### src/rtl/turn_scheduler_if.sv
// Control/status bundle between the turn scheduler and the game FSM, display and cycle counter.
// master drives the game events; slave is the scheduler.
interface turn_scheduler_if #(
  parameter int TURN_SECONDS = 15
);
  localparam int SW = $clog2(TURN_SECONDS + 1);

  logic          start;
  logic          move_done;
  logic          pause;
  logic          game_over;
  logic          cyc_tick;

  logic          cyc_en;
  logic          active;
  logic          turn;
  logic [SW-1:0] secs_left;
  logic          swap;
  logic          timeout;
  logic [7:0]    turn_count;

  modport master (
    output start, move_done, pause, game_over, cyc_tick,
    input  cyc_en, active, turn, secs_left, swap, timeout, turn_count
  );

  modport slave (
    input  start, move_done, pause, game_over, cyc_tick,
    output cyc_en, active, turn, secs_left, swap, timeout, turn_count
  );
endinterface

### src/rtl/turn_scheduler.sv
// Two-player turn scheduler: gates the cycle counter, counts down the turn budget, alternates turns.
// One-edge response to every event; no backpressure, events outside RUN (except game_over) are dropped.
module turn_scheduler #(
  parameter int TURN_SECONDS = 15
) (
  input  logic             clk,
  input  logic             rst,
  turn_scheduler_if.slave  bus
);
  localparam int SW = $clog2(TURN_SECONDS + 1);

  localparam logic [1:0] IDLE = 2'd0;
  localparam logic [1:0] RUN  = 2'd1;
  localparam logic [1:0] SWAP = 2'd2;
  localparam logic [1:0] HOLD = 2'd3;

  localparam logic [SW-1:0] RELOAD = SW'(TURN_SECONDS);
  localparam logic [SW-1:0] ONE    = SW'(1);

  logic [1:0]    state_q, state_d;
  logic          turn_q;
  logic [SW-1:0] secs_q;
  logic [7:0]    count_q;
  logic          swap_q;
  logic          timeout_q;

  logic          load_game;
  logic          enter_swap;
  logic          by_timeout;
  logic          dec_secs;

  always_comb begin
    state_d    = state_q;
    load_game  = 1'b0;
    enter_swap = 1'b0;
    by_timeout = 1'b0;
    dec_secs   = 1'b0;
    case (state_q)
      IDLE: begin
        if (bus.start) begin
          load_game = 1'b1;
          state_d   = RUN;
        end
      end
      RUN: begin
        // game_over > move_done > cyc_tick > pause
        if (bus.game_over) begin
          state_d = IDLE;
        end else if (bus.move_done) begin
          enter_swap = 1'b1;
          state_d    = SWAP;
        end else if (bus.cyc_tick) begin
          if (secs_q > ONE) begin
            dec_secs = 1'b1;
          end else begin
            enter_swap = 1'b1;
            by_timeout = 1'b1;
            state_d    = SWAP;
          end
        end else if (bus.pause) begin
          state_d = HOLD;
        end
      end
      SWAP: begin
        state_d = bus.game_over ? IDLE : RUN;
      end
      HOLD: begin
        if (bus.game_over) begin
          state_d = IDLE;
        end else if (!bus.pause) begin
          state_d = RUN;
        end
      end
      default: state_d = IDLE;
    endcase
  end

  always_ff @(posedge clk) begin
    if (rst) begin
      state_q   <= IDLE;
      turn_q    <= 1'b0;
      secs_q    <= '0;
      count_q   <= '0;
      swap_q    <= 1'b0;
      timeout_q <= 1'b0;
    end else begin
      state_q   <= state_d;
      swap_q    <= enter_swap;
      timeout_q <= by_timeout;
      if (load_game) begin
        turn_q  <= 1'b0;
        secs_q  <= RELOAD;
        count_q <= '0;
      end else if (enter_swap) begin
        turn_q  <= ~turn_q;
        secs_q  <= RELOAD;
        count_q <= count_q + 8'd1;
      end else if (dec_secs) begin
        secs_q  <= secs_q - ONE;
      end
    end
  end

  // The counter only runs while a turn is actively being timed.
  assign bus.cyc_en     = (state_q == RUN);
  assign bus.active     = (state_q != IDLE);
  assign bus.turn       = turn_q;
  assign bus.secs_left  = secs_q;
  assign bus.swap       = swap_q;
  assign bus.timeout    = timeout_q;
  assign bus.turn_count = count_q;

  a_swap_single : assert property (@(posedge clk) disable iff (rst) swap_q |=> !swap_q);
  a_timeout_with_swap : assert property (@(posedge clk) disable iff (rst) timeout_q |-> swap_q);
  a_secs_nonzero_run : assert property (@(posedge clk) disable iff (rst)
                                        (state_q == RUN) |-> (secs_q != '0));

endmodule

### src/flat_wrapper.sv
// flat-port wrapper written by rule: the top's interface ports become plain ports
module turn_scheduler_flat 
#(
  parameter int TURN_SECONDS = 15
)
  (clk, rst, bus_start, bus_move_done, bus_pause, bus_game_over, bus_cyc_tick, bus_cyc_en, bus_active, bus_turn, bus_secs_left, bus_swap, bus_timeout, bus_turn_count);
  turn_scheduler_if #(.TURN_SECONDS(TURN_SECONDS)) bus_i ();
  input  logic clk;
  input  logic rst;
  input wire logic [$bits(bus_i.start)-1:0] bus_start;
  input wire logic [$bits(bus_i.move_done)-1:0] bus_move_done;
  input wire logic [$bits(bus_i.pause)-1:0] bus_pause;
  input wire logic [$bits(bus_i.game_over)-1:0] bus_game_over;
  input wire logic [$bits(bus_i.cyc_tick)-1:0] bus_cyc_tick;
  output wire logic [$bits(bus_i.cyc_en)-1:0] bus_cyc_en;
  output wire logic [$bits(bus_i.active)-1:0] bus_active;
  output wire logic [$bits(bus_i.turn)-1:0] bus_turn;
  output wire logic [$bits(bus_i.secs_left)-1:0] bus_secs_left;
  output wire logic [$bits(bus_i.swap)-1:0] bus_swap;
  output wire logic [$bits(bus_i.timeout)-1:0] bus_timeout;
  output wire logic [$bits(bus_i.turn_count)-1:0] bus_turn_count;
  assign bus_i.start = bus_start;
  assign bus_i.move_done = bus_move_done;
  assign bus_i.pause = bus_pause;
  assign bus_i.game_over = bus_game_over;
  assign bus_i.cyc_tick = bus_cyc_tick;
  assign bus_cyc_en = bus_i.cyc_en;
  assign bus_active = bus_i.active;
  assign bus_turn = bus_i.turn;
  assign bus_secs_left = bus_i.secs_left;
  assign bus_swap = bus_i.swap;
  assign bus_timeout = bus_i.timeout;
  assign bus_turn_count = bus_i.turn_count;
  turn_scheduler #(.TURN_SECONDS(TURN_SECONDS)) u_core (.clk(clk), .rst(rst), .bus(bus_i));
endmodule
### config.mk
export PLATFORM = asap7
export DESIGN_NAME = turn_scheduler_flat
export DESIGN_NICKNAME = d
export VERILOG_FILES = /design/src/rtl/turn_scheduler_if.sv /design/src/rtl/turn_scheduler.sv /design/src/flat_wrapper.sv
export SDC_FILE = /design/constraint.sdc
export NUM_CORES = 1
export LEC_CHECK = 0
export BUFFER_PORTS_ARGS = -buffer_cell BUFx4_ASAP7_75t_R
export CORE_UTILIZATION = 41
export CORNER = BC
export DETAILED_ROUTE_END_ITERATION = 6
export GPL_ROUTABILITY_DRIVEN = 0
export PLACE_DENSITY_LB_ADDON = 0.12
export SLEW_MARGIN = 40
export SYNTH_ARGS = -nofsm -noshare
export SYNTH_HDL_FRONTEND = slang
export SYNTH_SLANG_ARGS = --single-unit
### constraint.sdc
# times in ps, capacitances in fF
create_clock -name clk -period 380 [get_ports clk]
set_clock_uncertainty 20 [all_clocks]
set_input_delay 38 -clock clk [delete_from_list [all_inputs] [get_ports clk]]
set_output_delay 38 -clock clk [all_outputs]
set_load 1 [all_outputs]
Word level (Yosys, flattened, before mapping)
Index checks and enable logic that the tools add are counted.

Flip-flop bits (word level): 17. Output and inout bits: 17. Input port bits: 7.

Bitwise gates (word level): 2. $lt $le $gt $ge: 1. Reduce and logical (&&, ||, !) cells: 6. Muxes and demuxes: 25. Equal/unequal tests: 7. $add $sub $neg: 2.

Operators by type and width (count): $mux W2 (8); $mux W1 (13); $mux W4 (3); $ne A5 B5 Y1 const B (2); $add A8 B1 Y8 const B (1); $pmux W2 S4 (1); $eq A2 B2 Y1 const B (2); $gt A4 B1 Y1 const B (1); $reduce_and A4 Y1 (1); $reduce_or A4 Y1 (1); $sub A4 B1 Y4 const B (1); $ne A3 B3 Y1 const B (1); $reduce_bool A3 Y1 (1); $eq A2 B1 Y1 const B (1); $logic_not A2 Y1 (1); $ne A2 B2 Y1 const B (1); $not A1 Y1 (2); $reduce_bool A2 Y1 (1); $reduce_or A2 Y1 (1).

Logic depth before layout (Yosys ltp)
Gate-level depths: netlist of the first run.

Depth after elaboration: 9. Gate-level depth with buffers: 6. Mapped depth without buffers: 4.

Least setup slack after synthesis of the first run
No wires, ideal clock.

Path kind: flip-flop to flip-flop. Start: register u_core.state_q[0]. End: register u_core.secs_q[0] (netlist: u_core.bus.secs_left[0]). Setup slack: 194.9 ps. Clock period less this slack: 185.1 ps. Arrival time: 149.9 ps. Path buffers: 0. Cell stages (with the launch flop): 5. Library setup time: 15.2 ps. Path through: DFFHQNx1 > INVx1 > AND5x1 > AND2x2 > OA31x2.

Cells in the longest elaborated chain, start to end: 4. Elaborated cells on any way between the ends: 8. Classes of those cells: 1 x eq/ne; 5 x mux; 2 x reduce/logical.

Ends and longest elaborated chain: from (decl) (RTL line turn_scheduler.sv:20) `logic [1:0] state_q, state_d;`; from (signal assigned) (RTL line turn_scheduler.sv:87) `state_q <= state_d;`; $eq A2 B1 Y1 (RTL line turn_scheduler.sv:38) `case (state_q)`; $mux W1 (RTL line turn_scheduler.sv:38); $mux W4 (RTL line turn_scheduler.sv:94) `end else if (enter_swap) begin`; $mux W4 (RTL line turn_scheduler.sv:90) `if (load_game) begin`; to (signal assigned) (RTL line turn_scheduler.sv:99) `secs_q <= secs_q - ONE;`; to (decl) (RTL line turn_scheduler.sv:22) `logic [SW-1:0] secs_q;`.

Several ways; a longest one is shown, not always the timed one. A chain may end at the register's enable or synchronous reset.

Worst setup path after layout of the first run
Start: register u_core.state_q[0]. End: output bus_cyc_en.

Cells in the longest elaborated chain, start to end: 1.

Ends and longest elaborated chain: $eq A2 B1 Y1 (RTL line turn_scheduler.sv:105) `assign bus.cyc_en = (state_q == RUN);`; to (decl) (RTL line flat_wrapper.sv:15) `output wire logic [$bits(bus_i.cyc_en)-1:0] bus_cyc_en;`.

Every way passes these cells.

==> flow_summary.json, run 1 <==
{
  "final_util_pct": 53.8,
  "drt-initial-drc-count": 33,
  "diodes": 0,
  "startpoint": "u_core.state_q[0]",
  "irDropWorstVdd_mv": 2.13,
  "startpoint_type": "flop",
  "die_y_um": 8.02,
  "ys_warn_count": 1,
  "avgRoutedWirePerCell_um": 1.56,
  "syn_avg_cell_area_um2": 0.123,
  "ctsHoldBuffers": 0,
  "via_count": 1151,
  "core_um2": 33.7,
  "dr.pass1.iters": 2,
  "worst_ep_required_time_ps": 322,
  "yosysSeqAreaShare_pct": 33.4,
  "hold_viol_final": 0,
  "fmax_mhz": 4900,
  "grt_max_degree": 14,
  "hold_path.class": "input pin to flop",
  "dieWidth_um": 8.02,
  "fin_setup_tns_ps": 0,
  "portBuffers": 23,
  "clock_latency_ps": 34,
  "p_leak_nw": 10.5,
  "timing.rr.start": "u_core.state_q[0]",
  "synth_top_area_share_pct": 33.4,
  "netlist_instances": 121,
  "dieArea_um2": 64.3,
  "fin_crit_sh_pct": 53.7,
  "seqCellArea_um2": 4.96,
  "ys_seq_elements": 17,
  "cts_buffers": 3,
  "overflow": 0,
  "arrival_ps": 146,
  "syn_area_um2": 14.8,
  "maxSlewHeadroom_pct": 82.2,
  "synth_ff_type": "DFFHQNx1",
  "ant_nets": 0,
  "cts_tree": "built",
  "grt_setup_unrepaired": "no",
  "synth_top_cell_by_area": "DFFHQNx1",
  "cts.sinks": 17,
  "synth.most_common_cell": "INVx1",
  "grt_pass1_vias": 1120,
  "period_needed_ps": 204,
  "cts_max_path_buffers": 2,
  "via_per_inst": 6.22,
  "worstSetupEndpointType": "output port",
  "htree_levels": 1,
  "crit_fanout": 7,
  "critical_path_class": "flop to output port",
  "ys_top_cells_by_count": "INVx1, DFFHQNx1, AND3x1, AO21x1, OR3x1",
  "track_usage_pct": 5.97,
  "p_per_area_mw_per_mm2": 8400,
  "multiInputGateArea_um2": 8.19,
  "drive_gt1_share_pct": 32.9,
  "outcome": "complete, no violations",
  "min_from": "rst",
  "fin_nets": 151,
  "setup_slack_ps": 176,
  "fill_cells": 184,
  "post-place-ws_ps": 181,
  "maxSlewViolCount": 0,
  "synth_nets": 128,
  "setup_viol_count_final": 0,
  "cts_resized": 0,
  "clk_pin_slew_ps": 23,
  "cts-root-buf": "BUFx2",
  "num_io_pins": 24,
  "tightest_slew_ps": 57.0,
  "synthTopCellsByArea": "DFFHQNx1, INVx1, AND3x1",
  "rows": 21,
  "cts_setup_buffers": 0,
  "maxCapViolations": 0,
  "totalWireLength_um": 288,
  "grt_pass1_wl_um": 507,
  "dp.final_hpwl_um": 222,
  "drc": 0,
  "async_flop_share_pct": 0,
  "initial_utilization_pct": 44.1,
  "yosysUniqueCellTypes": 28,
  "syn_to_final_growth_pct": 22.0
}
-- critical path, cell delays in order, from the launching register on --
cell and delay (ps):
DFFHQNx1 55, INVx1 22, AND2x2 19, BUFx4 17
-- placed cells by master, fill, tap and decap left out, types with 4 or more instances in the layout --
cell / count
AND4x1: 5
INVx1: 25
AND3x1: 10
OA31x2: 4
OR4x1: 6
OA21x2: 5
DFFHQNx1: 17
BUFx4: 23
NOR2x1: 4
BUFx2: 4
OR3x1: 7
AND2x2: 6
AO21x1: 7
-- logic make-up (layout without fill, tap and decap cells) --
logic type / Yosys count / after routing / share of synthesized area (%)
and+or+nand+nor: 46 / 46 / 30.3
buffers and inverters: 30 / 52 / 11.4
AOI/OAI and AO/OA: 28 / 28 / 25.0
DFF: 17 / 17 / 33.4
-- cell type report --
class / instances / area share [%]
Multi-Input combinational cell: 74 / 45.2
Sequential cell: 17 / 27.4
Timing Repair Buffer: 23 / 13.0
Tap cell: 42 / 6.76
Inverter: 25 / 6.04
Clock buffer: 4 / 1.61
-- metal layers --
layer  track usage, %  vias up  routed length (um)
M7                  0        -                   0
M6                  0        0                   0
M5               3.03        0                  17
M4               2.01       18                  25
M3               10.4       73                 119
M2               14.1      591                 126
M1                  -      469                   -
-- state kept, by name, indices dropped and copies added (netlist names) --
register / count
u_core.bus.turn_count: 8
u_core.bus.secs_left: 4
u_core.state_q: 2
u_core.bus.swap: 1
u_core.bus.timeout: 1
u_core.bus.turn: 1
-- per-stage QoR --
step	power (mW)	hold WS, ps	instances	instance area (um^2)
2_1_floorplan	0.110	19.6	121	14.8
3_3_place_gp	0.118	22.0	181	17.8
3_5_place_dp	0.118	21.4	181	17.8
4_1_cts	0.153	4.91	185	18.1
5_1_grt	0.157	4.65	185	18.1
6_report	0.152	5.65	185	18.1
-- path summary, 6_finish.rpt --
check                             end  slack (ps)  cells after the start
min                   u_core.bus.swap           6                      3
max                        bus_cyc_en         176                      3
max reg2reg   u_core.bus.secs_left[0]         185                      4
min reg2reg  u_core.bus.turn_count[3]          22                      1
-- power by group --
group / internal, mW / switching, mW
logic: 0.0196 / 0.0185
clock network: 0.0141 / 0.0229
registers: 0.0716 / 0.00558
total: 0.105 / 0.0469
(Power assumes the default switching activity.)
==> run 2, diff against run 1 <==
==> constraint.sdc (replaced) <==
# times in ps, capacitances in fF
create_clock -name clk -period 210 [get_ports clk]
set_clock_uncertainty 20 [all_clocks]
set_input_delay 21 -clock clk [delete_from_list [all_inputs] [get_ports clk]]
set_output_delay 21 -clock clk [all_outputs]
set_load 1 [all_outputs]
==> flow_summary.json, run 2 (synthesis results as in run 1) <==
{
  "drc": 0,
  "dr.pass1.iters": 2,
  "portBuffers": 23,
  "grt_setup_unrepaired": "no",
  "overflow": 0,
  "setup_viol_count_final": 0,
  "fin_setup_tns_ps": 0,
  "die_y_um": 8.02,
  "use_m4_pct": 1.82,
  "diodes": 0,
  "period_needed_ps": 190,
  "cts_max_path_buffers": 2,
  "path_cells": "AND3x2 -> AO21x1 -> AND5x1 -> AO21x2",
  "p_leak_nw": 10.8,
  "stdcell_count": 189,
  "placed_area_um2": 18.0,
  "cts_tree": "built",
  "grt_max_degree": 14,
  "max_stage_delay_ps": 54,
  "setup_slack_ps": 20.2,
  "via_count": 1177,
  "ant_nets": 0,
  "crit_slowest_cell": "DFFHQNx1",
  "outcome": "complete, no violations",
  "cts_setup_buffers": 0,
  "startpoint_type": "flop",
  "post-place-cells": 183,
  "final_util_pct": 54.7,
  "clock_latency_ps": 33,
  "crit_fanout": 9,
  "avgRoutedWirePerCell_um": 1.48,
  "final_cell_mix": "INVx1, BUFx4, DFFHQNx1, AND3x1",
  "htree_levels": 1,
  "worst_ep_required_time_ps": 216,
  "fin_area_um2": 18.4,
  "p_per_area_mw_per_mm2": 15000,
  "initial_utilization_pct": 44.1,
  "maxSlewHeadroom_pct": 82.6,
  "tightest_slew_ps": 55.7,
  "grt_pass1_wl_um": 485,
  "hold_viol_final": 0,
  "cts_resized": 0,
  "grt_busiest_layer": "M2",
  "maxSlewViolCount": 0,
  "dieWidth_um": 8.02,
  "drive_gt1_share_pct": 34.7,
  "drt-initial-drc-count": 56,
  "critPathTopFamily": "simple AND/OR/NAND/NOR gates",
  "design_power_total_mw": 0.277,
  "largest_reg_flops": 8,
  "syn_to_final_growth_pct": 24.2,
  "via_per_inst": 6.23,
  "grt_pass1_vias": 1116,
  "maxCapViolations": 0,
  "critical_path_class": "flop to flop",
  "post-place-ws_ps": 18.0,
  "dieArea_um2": 64.3,
  "irDropWorstVdd_mv": 3.66,
  "cts-root-buf": "BUFx2",
  "totalWireLength_um": 280,
  "whs_ps": 0.580,
  "clk_pin_slew_ps": 22,
  "use_m3_pct": 10.3,
  "final_common_cell": "INVx1",
  "arrival_ps": 196,
  "num_io_pins": 24,
  "worstSetupEndpointType": "flop",
  "fin_crit_sh_pct": 90.4,
  "fin_nets": 155,
  "track_usage_pct": 5.66,
  "cts_buffers": 3,
  "cts.sinks": 17,
  "rows": 21,
  "fmax_mhz": 5270,
  "path_buf_inv": 0,
  "core_um2": 33.7,
  "hold_path.class": "input pin to flop",
  "dp.final_hpwl_um": 223,
  "gr-usage-m2_pct": 13.6
}
-- run 2: path summary, 6_finish.rpt --
| check | to | slack [ps] | from | cells after the start |
|---|---|---|---|---|
| worst min-delay path | u_core.bus.swap | 0.6 | rst | 4 |
| worst min register to register | u_core.bus.turn_count[3] | 22 | u_core.bus.turn_count[3] | 1 |
| worst max-delay path | u_core.bus.turn_count[2] | 20 | u_core.bus.secs_left[1] | 4 |
| worst max register to register | u_core.bus.turn_count[2] | 20 | u_core.bus.secs_left[1] | 4 |
-- run 2: power by group --
group / leakage (nW) / internal (mW) / switching (mW)
Combinational: 7.85 / 0.0382 / 0.0365
Sequential: 2.76 / 0.130 / 0.00786
Clock: 0.174 / 0.0255 / 0.0397
Total: 10.8 / 0.193 / 0.0841
-- run 2: layout make-up --
class,count,area [um^2]
sequential,17,4.96
fill,218,15.3
timing repair buffer,27,2.67
multi-input combinational,74,8.19
inverter,25,1.09
clock buffer,4,0.292
tap,42,1.22
-- run 2: timing repair --
item / in CTS / in global routing
endpoints found under the setup margin: 0 / 0
hold endpoints to repair: 4 / 0
hold buffers: 2 / 0
-- run 2: worst register-to-register path, stage delays in order, from the launching register on --
cell,delay [ps]
DFFHQNx1,54
AND3x2,28
AO21x1,32
AND5x1,36
AO21x2,13
-- run 2: layer usage --
metal	vias up	wire (um)	share of wire [%]
M1	477	-	-
M2	615	120	43
M3	71	124	44
M4	14	23	8.2
M5	0	12	4.3
M6	0	0	0
M7	-	0	0
